==> src/rtl/matmul_job_scheduler.sv <==
// rtl/matmul_job_scheduler.sv - job queue and sequencer for the tiled-matmul tile controller
//
// Accepts job descriptors into a circular FIFO, pops one at a time into the
// cfg_* registers, validates the dimensions, drives tile_req while the tile
// controller works, and returns one completion record per job.
//
// Ports:
//   clk, rst                      clock, asynchronous active-high reset
//   job_valid/job_ready, job_*    descriptor push interface (job_ready = !full)
//   cfg_*                         per-job configuration held for the tile controller
//   tile_req                      level request, high only while a job runs
//   start_tile, done_all          controller pulses, only observed while running
//   cmp_valid/cmp_ready, cmp_*    completion record (id, err, tile count)
//   q_level, busy                 queue occupancy and not-idle status

module matmul_job_scheduler #(
   parameter int ADDR_WIDTH = 32,
   parameter int IDX_WIDTH  = 8,
   parameter int ID_WIDTH   = 4,
   parameter int DEPTH      = 4,
   parameter int TIMEOUT    = 1024
) (
   input  logic                        clk,
   input  logic                        rst,
   input  logic                        job_valid,
   output logic                        job_ready,
   input  logic [ID_WIDTH-1:0]         job_id,
   input  logic [IDX_WIDTH-1:0]        job_M,
   input  logic [IDX_WIDTH-1:0]        job_N,
   input  logic [IDX_WIDTH-1:0]        job_K,
   input  logic [IDX_WIDTH-1:0]        job_TM,
   input  logic [IDX_WIDTH-1:0]        job_TN,
   input  logic [IDX_WIDTH-1:0]        job_TK,
   input  logic [ADDR_WIDTH-1:0]       job_baseA,
   input  logic [ADDR_WIDTH-1:0]       job_baseB,
   input  logic [ADDR_WIDTH-1:0]       job_baseC,
   output logic [IDX_WIDTH-1:0]        cfg_M,
   output logic [IDX_WIDTH-1:0]        cfg_N,
   output logic [IDX_WIDTH-1:0]        cfg_K,
   output logic [IDX_WIDTH-1:0]        cfg_TM,
   output logic [IDX_WIDTH-1:0]        cfg_TN,
   output logic [IDX_WIDTH-1:0]        cfg_TK,
   output logic [ADDR_WIDTH-1:0]       cfg_baseA,
   output logic [ADDR_WIDTH-1:0]       cfg_baseB,
   output logic [ADDR_WIDTH-1:0]       cfg_baseC,
   output logic                        tile_req,
   input  logic                        start_tile,
   input  logic                        done_all,
   output logic                        cmp_valid,
   input  logic                        cmp_ready,
   output logic [ID_WIDTH-1:0]         cmp_id,
   output logic [1:0]                  cmp_err,
   output logic [3*IDX_WIDTH-1:0]      cmp_tiles,
   output logic [$clog2(DEPTH):0]      q_level,
   output logic                        busy
);

   localparam int PW = $clog2(DEPTH);
   localparam int LW = PW + 1;
   localparam int TW = 3 * IDX_WIDTH;
   // Idle counter only has to reach TIMEOUT-1.
   localparam int CW = (TIMEOUT > 1) ? $clog2(TIMEOUT) : 1;
   localparam int DW = ID_WIDTH + 6 * IDX_WIDTH + 3 * ADDR_WIDTH;
   localparam logic [LW-1:0] FULL_LVL  = LW'(DEPTH);
   localparam logic [CW-1:0] IDLE_LAST = CW'(TIMEOUT - 1);

   typedef enum logic [1:0] {
      S_IDLE,
      S_CHECK,
      S_RUN,
      S_REPORT
   } state_t;

   state_t state, state_next;

   logic [DW-1:0] mem [DEPTH];
   logic [PW-1:0] wr_ptr, rd_ptr;
   logic [LW-1:0] count;
   logic [TW-1:0] tile_cnt;
   logic [CW-1:0] idle_cnt;
   logic [1:0]    err;

   logic full, push, pop, cfg_bad, run_event, timeout_hit;

   assign full        = (count == FULL_LVL);
   assign push        = job_valid && !full;
   assign pop         = (state == S_IDLE) && (count != '0);
   assign cfg_bad     = (cfg_M == '0) || (cfg_N == '0) || (cfg_K == '0) ||
                        (cfg_TM == '0) || (cfg_TN == '0) || (cfg_TK == '0);
   assign run_event   = start_tile || done_all;
   // done_all wins over a timeout landing in the same cycle.
   assign timeout_hit = !run_event && (idle_cnt == IDLE_LAST);

   assign job_ready = !full;
   assign q_level   = count;
   assign tile_req  = (state == S_RUN);
   assign cmp_valid = (state == S_REPORT);
   assign busy      = (state != S_IDLE);
   assign cmp_tiles = tile_cnt;
   assign cmp_err   = err;

   always_ff @(posedge clk or posedge rst) begin
      if (rst) state <= S_IDLE;
      else     state <= state_next;
   end

   always_comb begin
      state_next = state;
      case (state)
         S_IDLE:   if (pop) state_next = S_CHECK;
         S_CHECK:  state_next = cfg_bad ? S_REPORT : S_RUN;
         S_RUN:    if (done_all || timeout_hit) state_next = S_REPORT;
         S_REPORT: if (cmp_ready) state_next = S_IDLE;
         default:  state_next = S_IDLE;
      endcase
   end

   // Descriptor storage is not reset; only pointers and count define contents.
   always_ff @(posedge clk) begin
      if (push)
         mem[wr_ptr] <= {job_id, job_M, job_N, job_K, job_TM, job_TN, job_TK,
                         job_baseA, job_baseB, job_baseC};
   end

   always_ff @(posedge clk or posedge rst) begin
      if (rst) begin
         wr_ptr    <= '0;
         rd_ptr    <= '0;
         count     <= '0;
         cmp_id    <= '0;
         cfg_M     <= '0;
         cfg_N     <= '0;
         cfg_K     <= '0;
         cfg_TM    <= '0;
         cfg_TN    <= '0;
         cfg_TK    <= '0;
         cfg_baseA <= '0;
         cfg_baseB <= '0;
         cfg_baseC <= '0;
         tile_cnt  <= '0;
         idle_cnt  <= '0;
         err       <= 2'd0;
      end else begin
         if (push) wr_ptr <= wr_ptr + 1'b1;
         if (pop) begin
            rd_ptr <= rd_ptr + 1'b1;
            {cmp_id, cfg_M, cfg_N, cfg_K, cfg_TM, cfg_TN, cfg_TK,
             cfg_baseA, cfg_baseB, cfg_baseC} <= mem[rd_ptr];
         end
         case ({push, pop})
            2'b10:   count <= count + 1'b1;
            2'b01:   count <= count - 1'b1;
            default: count <= count;
         endcase

         case (state)
            S_CHECK: begin
               // Clearing here also gives a bad-config record a zero tile count.
               tile_cnt <= '0;
               idle_cnt <= '0;
               err      <= cfg_bad ? 2'd1 : 2'd0;
            end
            S_RUN: begin
               if (start_tile && (tile_cnt != {TW{1'b1}}))
                  tile_cnt <= tile_cnt + 1'b1;
               if (run_event) idle_cnt <= '0;
               else if (!timeout_hit) idle_cnt <= idle_cnt + 1'b1;
               if (done_all)         err <= 2'd0;
               else if (timeout_hit) err <= 2'd2;
            end
            default: ;
         endcase
      end
   end

endmodule

==> config.mk <==
export PLATFORM = ihp-sg13g2
export DESIGN_NAME = matmul_job_scheduler
export DESIGN_NICKNAME = d
export VERILOG_FILES = /design/src/rtl/matmul_job_scheduler.sv
export SDC_FILE = /design/constraint.sdc
export NUM_CORES = 1
export LEC_CHECK = 0
export BUFFER_PORTS_ARGS = -buffer_cell sg13g2_buf_2
export CORE_MARGIN = 20
export CORE_UTILIZATION = 60
export CTS_BUF_LIST = sg13g2_buf_8
export CTS_CLUSTER_SIZE = 6
export DETAILED_ROUTE_END_ITERATION = 6
export HOLD_SLACK_MARGIN = 0.12
export PLACE_DENSITY = 0.84
export RECOVER_POWER = 50
export SLEW_MARGIN = 10
export SYNTH_ARGS = -nofsm -noshare
export SYNTH_HDL_FRONTEND = slang
export SYNTH_SLANG_ARGS = --single-unit
==> constraint.sdc <==
create_clock -name clk -period 4.3 [get_ports clk]
set_input_delay 0.215 -clock clk [delete_from_list [all_inputs] [get_ports clk]]
set_output_delay 0.215 -clock clk [all_outputs]
set_load 0.005 [all_outputs]
==> ihp-sg13g2_excerpts/config.mk <==
# Some lines of ihp-sg13g2/config.mk
# The design's config.mk overrides what is set with ?=.
export DONT_USE_CELLS += \
sg13g2_lgcp_1 \
sg13g2_sighold \
sg13g2_slgcp_1 \
sg13g2_dfrbp_2
export IO_PLACER_V ?= Metal2
export IO_PLACER_H ?= Metal3
export MIN_ROUTING_LAYER    ?= Metal2
export MAX_ROUTING_LAYER    ?= Metal5
==> ihp-sg13g2_excerpts/tech.lef <==
# Some lines of ihp-sg13g2/lef/sg13g2_tech.lef
LAYER Metal1
  TYPE ROUTING ;
  DIRECTION HORIZONTAL ;
  PITCH 0.42 ;
  WIDTH 0.16 ;
END Metal1
LAYER Metal2
  TYPE ROUTING ;
  DIRECTION VERTICAL ;
  PITCH 0.48 ;
  WIDTH 0.20 ;
END Metal2
LAYER Metal3
  TYPE ROUTING ;
  DIRECTION HORIZONTAL ;
  PITCH 0.42 ;
  WIDTH 0.20 ;
END Metal3
LAYER Metal4
  TYPE ROUTING ;
  DIRECTION VERTICAL ;
  PITCH 0.48 ;
  WIDTH 0.20 ;
END Metal4
LAYER Metal5
  TYPE ROUTING ;
  DIRECTION HORIZONTAL ;
  PITCH 0.42 ;
  WIDTH 0.20 ;
END Metal5
# Some lines of ihp-sg13g2/lef/sg13g2_stdcell.lef
SITE CoreSite
  CLASS CORE ;
  SIZE 0.48 BY 3.78 ;
END CoreSite
==> ihp-sg13g2_excerpts/setRC.tcl <==
# Some lines of ihp-sg13g2/setRC.tcl
# Resistance in kohm and capacitance in pF, per um of wire. Final timing uses extracted values instead.
set_layer_rc -layer Metal2 -resistance 2.53519E-03 -capacitance 1.69121E-04
set_layer_rc -layer Metal3 -resistance 1.54329E-03 -capacitance 1.82832E-04
set_layer_rc -layer Metal4 -resistance 6.31424E-04 -capacitance 1.66454E-04
set_layer_rc -layer Metal5 -resistance 6.84051E-04 -capacitance 8.57431E-05
set_wire_rc -signal -resistance 2.07259E-03 -capacitance 1.73072E-04
set_wire_rc -clock -resistance 2.48603E-03 -capacitance 1.44812E-04
==> ihp-sg13g2_excerpts/cells.lib <==
/* An excerpt, not the whole library; the values are those that the flow read. It holds, for a
   selection of cell families, the type with the most instances after synthesis of run 1. Some cells
   of the worst setup path after synthesis of run 1 are included. Some of that path's arcs have
   their delay table, with only the index points near the path's slews and loads. Of an arc's
   conditions, only those that set its delay on the path are kept. The other tables are samples, cut
   to their first index points. Other cells, attributes and tables are omitted. */
/* ihp-sg13g2/lib/sg13g2_stdcell_typ_1p20V_25C.lib */
library (sg13g2_stdcell_typ_1p20V_25C) {
  delay_model : table_lookup;
  capacitive_load_unit (1,pf);
  leakage_power_unit : "1pW";
  time_unit : "1ns";
  voltage_unit : "1V";
  nom_temperature : 25;
  nom_voltage : 1.2;
  operating_conditions (sg13g2_stdcell_typ_1p20V_25C) {
    process : 1;
    temperature : 25;
    voltage : 1.2;
  }
  power_lut_template (POWER_7x7ds1) {
    variable_1 : input_transition_time;
    variable_2 : total_output_net_capacitance;
  }
  lu_table_template (TIMING_DELAY_7x7ds1) {
    variable_1 : input_net_transition;
    variable_2 : total_output_net_capacitance;
  }
  power_lut_template (passive_POWER_7x1ds1) {
    variable_1 : input_transition_time;
  }
  cell (sg13g2_buf_4) {
    area : 14.5152;
    pin (X) {
      direction : "output";
      function : "A";
      timing () {
        related_pin : "A";
        timing_sense : positive_unate;
        timing_type : combinational;
        cell_fall (TIMING_DELAY_7x7ds1) {
          index_1 ("0.0186, 0.0966");
          index_2 ("0.001, 0.0936, 0.156");
          values ( \
            "0.0624446, 0.126646, 0.162059", \
            "0.0998451, 0.165055, 0.200625" \
          );
        }
      }
    }
    pin (A) {
      direction : "input";
      capacitance : 0.00370215;
      rise_capacitance : 0.0038592;
      fall_capacitance : 0.00354511;
    }
  }
  cell (sg13g2_buf_8) {
    area : 23.5872;
    cell_leakage_power : 692.69;
    pin (X) {
      direction : "output";
      function : "A";
    }
    pin (A) {
      direction : "input";
      capacitance : 0.00856578;
      rise_capacitance : 0.00870885;
      fall_capacitance : 0.00842272;
    }
  }
  cell (sg13g2_dfrbpq_1) {
    area : 48.9888;
    cell_leakage_power : 510.516;
    pin (Q) {
      direction : "output";
      function : "IQ";
    }
    pin (CLK) {
      direction : "input";
      capacitance : 0.00276968;
      rise_capacitance : 0.00296935;
      fall_capacitance : 0.00253673;
      internal_power () {
        rise_power (passive_POWER_7x1ds1) {
          index_1 ("0.0186, 0.0966, 0.174");
          values ( \
            "0.0110468, 0.0106605, 0.0106869" \
          );
        }
      }
    }
    pin (D) {
      direction : "input";
      capacitance : 0.00141962;
      rise_capacitance : 0.00140953;
      fall_capacitance : 0.00142972;
    }
    pin (RESET_B) {
      direction : "input";
      capacitance : 0.00508666;
      rise_capacitance : 0.00509659;
      fall_capacitance : 0.00507838;
    }
    ff (IQ,IQN) {
      clear : "RESET_B'";
      clocked_on : "CLK";
      next_state : "D";
    }
  }
  cell (sg13g2_inv_1) {
    area : 5.4432;
    cell_leakage_power : 63.0032;
    pin (Y) {
      direction : "output";
      function : "!(A)";
    }
    pin (A) {
      direction : "input";
      capacitance : 0.00286745;
      rise_capacitance : 0.0029192;
      fall_capacitance : 0.00281571;
    }
  }
  cell (sg13g2_mux2_1) {
    area : 18.144;
    cell_leakage_power : 246.339;
    pin (X) {
      direction : "output";
      function : "(!S*A0)+(S*A1)";
      timing () {
        related_pin : "S";
        timing_sense : negative_unate;
        timing_type : combinational;
        when : "(A0 * !A1)";
        cell_rise (TIMING_DELAY_7x7ds1) {
          index_1 ("0.0966, 0.174");
          index_2 ("0.001, 0.0234");
          values ( \
            "0.148863, 0.218209", \
            "0.169573, 0.238893" \
          );
        }
      }
      internal_power () {
        related_pin : "S";
        rise_power (POWER_7x7ds1) {
          index_1 ("0.0186, 0.0966");
          index_2 ("0.001, 0.0234, 0.039");
          values ( \
            "0.00907677, 0.00945737, 0.00948487", \
            "0.00898543, 0.00934673, 0.00940513" \
          );
        }
      }
    }
    pin (A0) {
      direction : "input";
      capacitance : 0.00278055;
      rise_capacitance : 0.00282301;
      fall_capacitance : 0.00273808;
    }
    pin (A1) {
      direction : "input";
      capacitance : 0.00288461;
      rise_capacitance : 0.0029269;
      fall_capacitance : 0.00284232;
    }
    pin (S) {
      direction : "input";
      capacitance : 0.00505031;
      rise_capacitance : 0.00509659;
      fall_capacitance : 0.00500403;
    }
  }
  cell (sg13g2_nand2_1) {
    area : 7.2576;
    cell_leakage_power : 81.2456;
    pin (Y) {
      direction : "output";
      function : "!(A*B)";
    }
    pin (A) {
      direction : "input";
      capacitance : 0.00288593;
      rise_capacitance : 0.00292764;
      fall_capacitance : 0.00284422;
    }
    pin (B) {
      direction : "input";
      capacitance : 0.00297812;
      rise_capacitance : 0.00309603;
      fall_capacitance : 0.0028602;
    }
  }
  cell (sg13g2_nand3b_1) {
    area : 12.7008;
    pin (Y) {
      direction : "output";
      function : "!(!A_N*B*C)";
      timing () {
        related_pin : "C";
        timing_sense : negative_unate;
        timing_type : combinational;
        cell_fall (TIMING_DELAY_7x7ds1) {
          index_1 ("0.0186, 0.0966");
          index_2 ("0.001, 0.0234, 0.039");
          values ( \
            "0.0602347, 0.196311, 0.289526", \
            "0.0852217, 0.226951, 0.320666" \
          );
        }
      }
    }
    pin (A_N) {
      direction : "input";
      capacitance : 0.00222256;
      rise_capacitance : 0.00225252;
      fall_capacitance : 0.00219259;
    }
    pin (B) {
      direction : "input";
      capacitance : 0.00297309;
      rise_capacitance : 0.00307879;
      fall_capacitance : 0.00286738;
    }
    pin (C) {
      direction : "input";
      capacitance : 0.00298984;
      rise_capacitance : 0.00311115;
      fall_capacitance : 0.00286853;
    }
  }
  cell (sg13g2_or3_1) {
    area : 12.7008;
    pin (X) {
      direction : "output";
      function : "(A+B+C)";
      timing () {
        related_pin : "A";
        timing_sense : positive_unate;
        timing_type : combinational;
        cell_fall (TIMING_DELAY_7x7ds1) {
          index_1 ("0.0186, 0.0966");
          index_2 ("0.001, 0.0234, 0.039");
          values ( \
            "0.132965, 0.207909, 0.245782", \
            "0.159973, 0.235072, 0.273302" \
          );
        }
      }
    }
    pin (A) {
      direction : "input";
      capacitance : 0.00259423;
      rise_capacitance : 0.00260481;
      fall_capacitance : 0.00258366;
    }
    pin (B) {
      direction : "input";
      capacitance : 0.00252763;
      rise_capacitance : 0.00256438;
      fall_capacitance : 0.00249088;
    }
    pin (C) {
      direction : "input";
      capacitance : 0.00240308;
      rise_capacitance : 0.00249939;
      fall_capacitance : 0.00230678;
    }
  }
}
The excerpt's cells in the synthesized netlist of run 1
Cells by type: dfrbpq_1 (count 785, total area 38456.2 um^2); mux2_1 (count 753, total area 13662.4 um^2); buf_8 (count 53, total area 1250.1 um^2); buf_4 (count 43, total area 624.2 um^2); nand2_1 (count 24, total area 174.2 um^2); inv_1 (count 22, total area 119.8 um^2); nand3b_1 (count 5, total area 63.5 um^2); or3_1 (count 5, total area 63.5 um^2); other types (29) (count 395, total area 8099.3 um^2); all cells (count 2085, total area 62513.1 um^2).

Worst setup path after synthesis of run 1, arc by arc
Ideal clock, no wire load.

Path type: input to register. Input arrival: 0.2150 ns.

Arcs: buf_4 (arc A to X, transitions rise to rise, input transition 0.0000 ns, load capacitance 0.0256 pF, cell delay 0.0810 ns); nand3b_1 (arc C to Y, transitions rise to fall, input transition 0.0418 ns, load capacitance 0.0036 pF, cell delay 0.0833 ns); buf_4 (arc A to X, transitions fall to fall, input transition 0.0591 ns, load capacitance 0.0236 pF, cell delay 0.0976 ns); or3_1 (arc A to X, transitions fall to fall, input transition 0.0340 ns, load capacitance 0.0086 pF, cell delay 0.1639 ns); a21oi_2 (arc B1 to Y, transitions fall to rise, input transition 0.0520 ns, load capacitance 0.0039 pF, cell delay 0.0601 ns); buf_4 (arc A to X, transitions rise to rise, input transition 0.0476 ns, load capacitance 0.0208 pF, cell delay 0.1027 ns); nand4_1 (arc D to Y, transitions rise to fall, input transition 0.0390 ns, load capacitance 0.0050 pF, cell delay 0.1217 ns); mux2_1 (arc S to X, transitions fall to rise, input transition 0.0997 ns, load capacitance 0.0014 pF, cell delay 0.1510 ns).

Data arrival time: 1.0762 ns. Data required time: 4.1819 ns. Slack: 3.1056 ns.

==> results of run 1 <==
## critical path: cells and delay by family, from the launching register on
kind	cells	cell delay [ps]
buf+inv	5	1110
simple gates	2	490
compound gates	1	290
flops	1	270
mux	1	220
## registers in the layout, indices dropped and copies added, names as in the netlist, 3 cells and up
signal     count
cfg_M          8
cfg_N          8
cfg_K          8
cfg_TM         8
cmp_tiles     24
cmp_id         4
idle_cnt      10
cfg_baseA     32
mem          592
cfg_baseB     32
cfg_baseC     32
cfg_TK         8
cfg_TN         8
q_level        3
## report_power, final
group	switching, mW	total, mW	internal [mW]
sequential	1.40	16.2	14.8
clock	2.02	5.15	3.13
combinational	2.73	7.30	4.57
total	6.16	28.7	22.5
## metrics by stage
step | cells | area, um^2 | hold slack (ps)
finish | 3387 | 75230 | 223.2
global route | 3387 | 75230 | 177.2
CTS | 3387 | 75620 | 175.6
detailed placement | 3051 | 68820 | 285.3
global placement | 3051 | 68820 | 271.5
floorplan | 2676 | 66800 | 261.5
## layer usage
metal   track usage  up-vias  part of all wire
Metal1            -    10500                 -
Metal2       0.2819     9656              0.55
Metal3       0.1802      253              0.44
Metal4    0.0002242        2             0.014
Metal5            0        -          0.000017
## cells by family (layout without fill, tap and decap cells)
group	after synthesis	count (layout)	share of synthesized area
flops	785	785	0.6152
other cells	1	592	0.0001161
compound gates	52	52	0.008211
xor+xnor	9	9	0.002090
mux	901	901	0.3088
buf+inv	190	901	0.04252
simple gates	147	147	0.02313
## worst paths after layout
check                                 start       endpoint  cells past startpoint
min in group clk                idle_cnt[9]    idle_cnt[9]                      2
worst max register to register   q_level[0]      mem[0][8]                      9
worst min register to register  idle_cnt[9]    idle_cnt[9]                      2
worst max-delay path             q_level[0]      mem[0][8]                      9
max in group asynchronous               rst       cfg_N[5]                      7
worst min-delay path                    rst  cfg_baseA[22]                      2
## final cells by class
cell class | instances | area, um^2 | share of cell area
Clock inverter | 1 | 5.443 | 0.00007236
Tie cell | 592 | 4296 | 0.05711
Multi-Input combinational cell | 1109 | 21330 | 0.2836
Timing Repair Buffer | 693 | 6690 | 0.08892
Inverter | 24 | 130.6 | 0.001737
Sequential cell | 785 | 38460 | 0.5112
Clock buffer | 183 | 4316 | 0.05738
## placed cells by master (no fill, tap or decap), types with 2 or more instances in the layout
cell type and n:
xor2_1 5, nand4_1 17, a21o_1 6, mux2_1 753, nand3_1 16, nand2_1 24
nor2_1 20, or2_1 2, or3_1 5, and2_1 8, tiehi 592, xnor2_1 4
dfrbpq_1 785, nor3_1 12, nor4_1 14, o21ai_1 21, buf_8 183, nand3b_1 5
nand2b_1 7, mux4_1 148, nor2b_1 7, and4_1 7, buf_1 386, inv_1 25
dlygate4sd3_1 152, a22oi_1 5, a21oi_1 20, buf_2 155
==> flow_summary.toml, run 1 <==
[finish]
drive_gt1_frac = 0.1004
diodes = 0
synthToLayoutAreaGrowth_pct = 20.34
nets = 3539
fillerInstances = 3807
final_util = 0.7345

[cts]
ctsHoldBuffers = 152
cts_tree = "built"
cts.sinks = 785
cts_buffers = 180
cts_resized = 0
clk_latency_ps = 440
htreeDepth = 5
path_clk_slew_ps = 30
clockRootBuffer = "buf_8"
cts.path.max_buffers = 4
post-cts-setup-buffer-count = 0

[outcome]
status = "finished, violations left"
violations = "max-fanout violations"

[routing]
final_antenna_net_count = 0
wl_um = 116200
post_drt_wl_per_cell_um = 34.31
viasPerCell = 6.025
firstDrtPassIters = 5
route.detailed.drc = 0
wl_metal2_um = 63730
dr_wl_metal3_um = 50910
wl_metal4_um = 1575
num_vias = 20410
drt_iter0_drc = 787

[grt]
grt_max_degree = 17
grt_pass1_vias = 22700
antenna_found_initial = 0
grt_overflow = 0
grt_pass1_wl_um = 175800
globalRouteTotalUtil = 0.1131

[die]
num_io_pins = 335
num_rows = 84
die_area_um2 = 131600
die_h_um = 362.8
tap_cells = 0
die_x_um = 362.8
start_util = 0.6104
core_um2 = 102400

[logic_synthesis]
ys_warn_count = 1
ys_types = 37
ys_top_cells_by_area = "dfrbpq_1, mux2_1, mux4_1"
synth_area_um2 = 62510
ys_seq_area_frac = 0.6152
yosys-top-cells-count = "dfrbpq_1, mux2_1, mux4_1"
ys_ff_latch = 785
synth_ff_type = "dfrbpq_1"
synthCells = 2085
synth.largest_area_cell = "dfrbpq_1"
synth_top_area_share = 0.6152
synth.most_common_cell = "dfrbpq_1"
synth.avg_cell_area_um2 = 29.98

[timing]
tightest_slew_ps = 558.9
rsz0062_at_grt = "false"
min_period_ps = 2491
slew_headroom = 0.7771
drv_slew = 0
final.setup.worst_slack_ps = 1809
min_period_over_period = 0.5793
finalSetupViolations = 0
finalHoldViolCount = 0
drv_fanout = 1
finalClockSkew_ps = 14.05
final.setup.tns_ps = 0
fmax_mhz = 401.5

[power]
power.leakage_nw = 2330
vdd_drop_max_mv = 4.671
pwr_density_cell_nw_per_um2 = 380.9
finalPower_mw = 28.65

[placed_design]
gp_congestion = 0.5509
place_ws_ps = 1963
dpl.hpwl_um = 85750
io_buffers = 334

[setup_path]
crit_chain = "nor2_1 > a21oi_1 > inv_1 > nor3_1 > buf_1 > buf_1 > buf_1 > buf_1 > mux2_1"
crit_path_max_fanout = 8
critical_path.most_common_cell = "buf_1"
slowest_delay_ps = 390
cp.required_ps = 4620
startpoint_type = "flop"
rrSetupSlack_ps = 1810
crit_type = "reg2reg"
crit_arrival_ps = 2810
end_kind = "flop"
slowest_stage = "nor3_1"

[run]
drv_cap = 0

[hold_path]
hold_path.class = "in2async"
Power figures use the tool's default switching activity.
==> run 2: changes to the inputs <==
--- a/config.mk
+++ b/config.mk
@@ -5,6 +5,7 @@
 export SDC_FILE = /design/constraint.sdc
 export NUM_CORES = 1
 export LEC_CHECK = 0
+export ABC_AREA = 1
 export BUFFER_PORTS_ARGS = -buffer_cell sg13g2_buf_2
 export CORE_MARGIN = 20
 export CORE_UTILIZATION = 60
==> constraint.sdc (replaced) <==
create_clock -name clk -period 2.4 [get_ports clk]
set_input_delay 0.12 -clock clk [delete_from_list [all_inputs] [get_ports clk]]
set_output_delay 0.12 -clock clk [all_outputs]
set_load 0.005 [all_outputs]
==> run 2 against run 1 <==
  * The flow still finishes with violations (max-fanout violations)
  * Global-route usage up 1.7 points
  * Via count is 50% higher
  * Clock power up 80%
  * Critical path type unchanged
  * Critical endpoint is now cmp_tiles[22]
==> flow_summary.toml, run 2 <==
[run]
drv_cap = 0

[finish]
synthToLayoutAreaGrowth_pct = 23.67
layout_common_cells = "o21ai_1, dfrbpq_1, nand2_1, buf_1, tiehi"
instances_no_fill = 5247
largest_reg_flops = 592
nets = 5399
drive_gt1_frac = 0.07776
finalInstanceArea_um2 = 78860
top_register = "mem"
final_util = 0.7542
diodes = 0
fillerInstances = 4311
mostFrequentLayoutCell = "o21ai_1"

[die]
die_x_um = 366.0
die_h_um = 366.0
tap_cells = 0
core_um2 = 104600
num_rows = 85
start_util = 0.6099
num_io_pins = 335
die_area_um2 = 134000

[cts]
htreeDepth = 5
path_clk_slew_ps = 30
clockRootBuffer = "buf_8"
cts.sinks = 785
cts_buffers = 180
cts.path.max_buffers = 4
clk_latency_ps = 450
cts_tree = "built"

[logic_synthesis]
ys_seq_area_frac = 0.6031
synthMuxAreaShare = 0.03329
synth.largest_area_cell = "dfrbpq_1"
synth_xor_xnor_area_share = 0.0009105
synth_top_area_share = 0.6031
ys_top_cells_by_area = "dfrbpq_1, o21ai_1, nand2_1"
synthCells = 3792
synth-simple-area-share = 0.1175
synth.avg_cell_area_um2 = 16.82
synth_comb_area_leader = "compound AO/OA/AOI/OAI gates"
synth_area_um2 = 63770
synth.most_common_cell = "o21ai_1"
ys_ff_latch = 785
ys_types = 30
yosys-top-cells-count = "o21ai_1, dfrbpq_1, nand2_1"
synth_ff_type = "dfrbpq_1"
synth_compound_area_frac = 0.1782
ys_warn_count = 1

[placed_design]
io_buffers = 334
dpl.hpwl_um = 96470
placed_area_um2 = 72370
place_ws_ps = 140.8
dp_cells = 4898
gp_congestion = 0.5180

[timing]
final.setup.worst_slack_ps = 113.7
finalClockSkew_ps = 22.09
fmax_mhz = 437.4
finalSetupViolations = 0
drv_slew = 0
drv_fanout = 1
finalHoldViolCount = 0
slew_headroom = 0.7639
min_period_over_period = 0.9526
min_period_ps = 2286
tightest_slew_ps = 592.1

[setup_path]
reg2reg_depth = 15
cp-startpoint = "cmp_tiles[0]"
crit_type = "reg2reg"
r2r_end = "cmp_tiles[22]"
critPathCapture = "cmp_tiles[22]"
slowest_delay_ps = 230
crit_path_max_fanout = 8
crit_arrival_ps = 2600
critPathBufInv = 2
crit_cells = 15
path_delay_family = "simple AND/OR/NAND/NOR gates"
crit_chain = "nand2_2 > nor3_2 > nand4_1 > nor3_2 > nand3_1 > buf_4 > nor3_2 > nand3_1 > nor3_2 > nand3_1 > nand2_2 > nand2_2 > buf_4 > nand2_1 > nand2_1"
end_kind = "flop"
rrSetupSlack_ps = 110
slowest_stage = "dfrbpq_1"
critical_path.most_common_cell = "nor3_2"
cp.required_ps = 2710
startpoint_type = "flop"
reg2reg_from = "cmp_tiles[0]"

[grt]
grt_pass1_wl_um = 209300
grt_max_degree = 17
globalRouteTotalUtil = 0.1304
grt_pass1_vias = 29930
grt_overflow = 0
antenna_found_initial = 0

[routing]
viasPerCell = 5.835
final_antenna_net_count = 0
route.detailed.drc = 0
num_vias = 30620
wl_um = 137500
post_drt_wl_per_cell_um = 26.21
firstDrtPassIters = 5
drt_iter0_drc = 1851

[power]
pwr_density_cell_nw_per_um2 = 638.2
power.leakage_nw = 2173
vdd_drop_max_mv = 19.25

[hold_path]
hold_path.class = "reg2reg"

[outcome]
violations = "max-fanout violations"
status = "finished, violations left"
run 2: metal layers:
metal | wire, um | GRT usage | share of wire | vias to the layer above
Metal2 | 75050 | 0.3457 | 0.55 | 14080
Metal5 | 78 | 0 | 0.00057 | -
Metal3 | 54300 | 0.1859 | 0.39 | 1108
Metal1 | - | - | - | 15420
Metal4 | 8076 | 0.007013 | 0.059 | 6
run 2: repair_timing:
action / in CTS / in global routing
hold buffers: 155 / 0
endpoints found under the setup margin: 0 / 25
endpoints found under the hold margin: 611 / 0
setup buffers: 0 / 10
gates resized for setup: 0 / 2
run 2: power breakdown:
part | internal, mW | switching (mW)
registers | 25.8 | 2.10
logic | 4.96 | 8.23
clock network | 5.61 | 3.67
total | 36.3 | 14.0
run 2: metrics by stage:
| stage | hold slack, ps | power, mW | setup TNS, ps |
|---|---|---|---|
| after floorplan | 249.1 | 35.86 | 0 |
| after global placement | 269.0 | 40.00 | 0 |
| after detailed placement | 274.0 | 40.71 | 0 |
| after CTS | 239.6 | 50.17 | 0 |
| after global routing | 235.4 | 52.80 | -511.6 |
| final | 276.7 | 50.33 | 0 |
run 2: area by class of cell:
type,instances,area (um^2),area share
flip-flops and latches,785,38460,0.4876
repair buffers,951,8666,0.1099
tie cells,592,4296,0.05448
clock buffers,183,4316,0.05473
multi-input cells,2353,21040,0.2668
inverters,382,2085,0.02643
clock inverters,1,5.443,0.00006902
run 2: cells by family (layout without fill, tap and decap cells):
| group | Yosys count | after routing |
|---|---|---|
| other | 1 | 592 |
| xor gates and xnor gates | 4 | 4 |
| AOI/OAI and AO/OA | 1250 | 1250 |
| muxes | 117 | 117 |
| buffers and inverters | 653 | 1517 |
| and+or+nand+nor | 982 | 982 |
| DFF | 785 | 785 |
run 2: worst min-delay path by stage:
stage	from	endpoint	slack [ps]	cells past startpoint
final	rd_ptr[1]	rd_ptr[1]	280	1
after floorplan	cmp_ready	state[0]	250	3
after global routing	job_K[3]	mem[3][123]	240	4
after global placement	rd_ptr[1]	rd_ptr[1]	270	1
after detailed placement	rd_ptr[1]	rd_ptr[1]	270	1
after CTS	job_K[3]	mem[3][123]	240	4
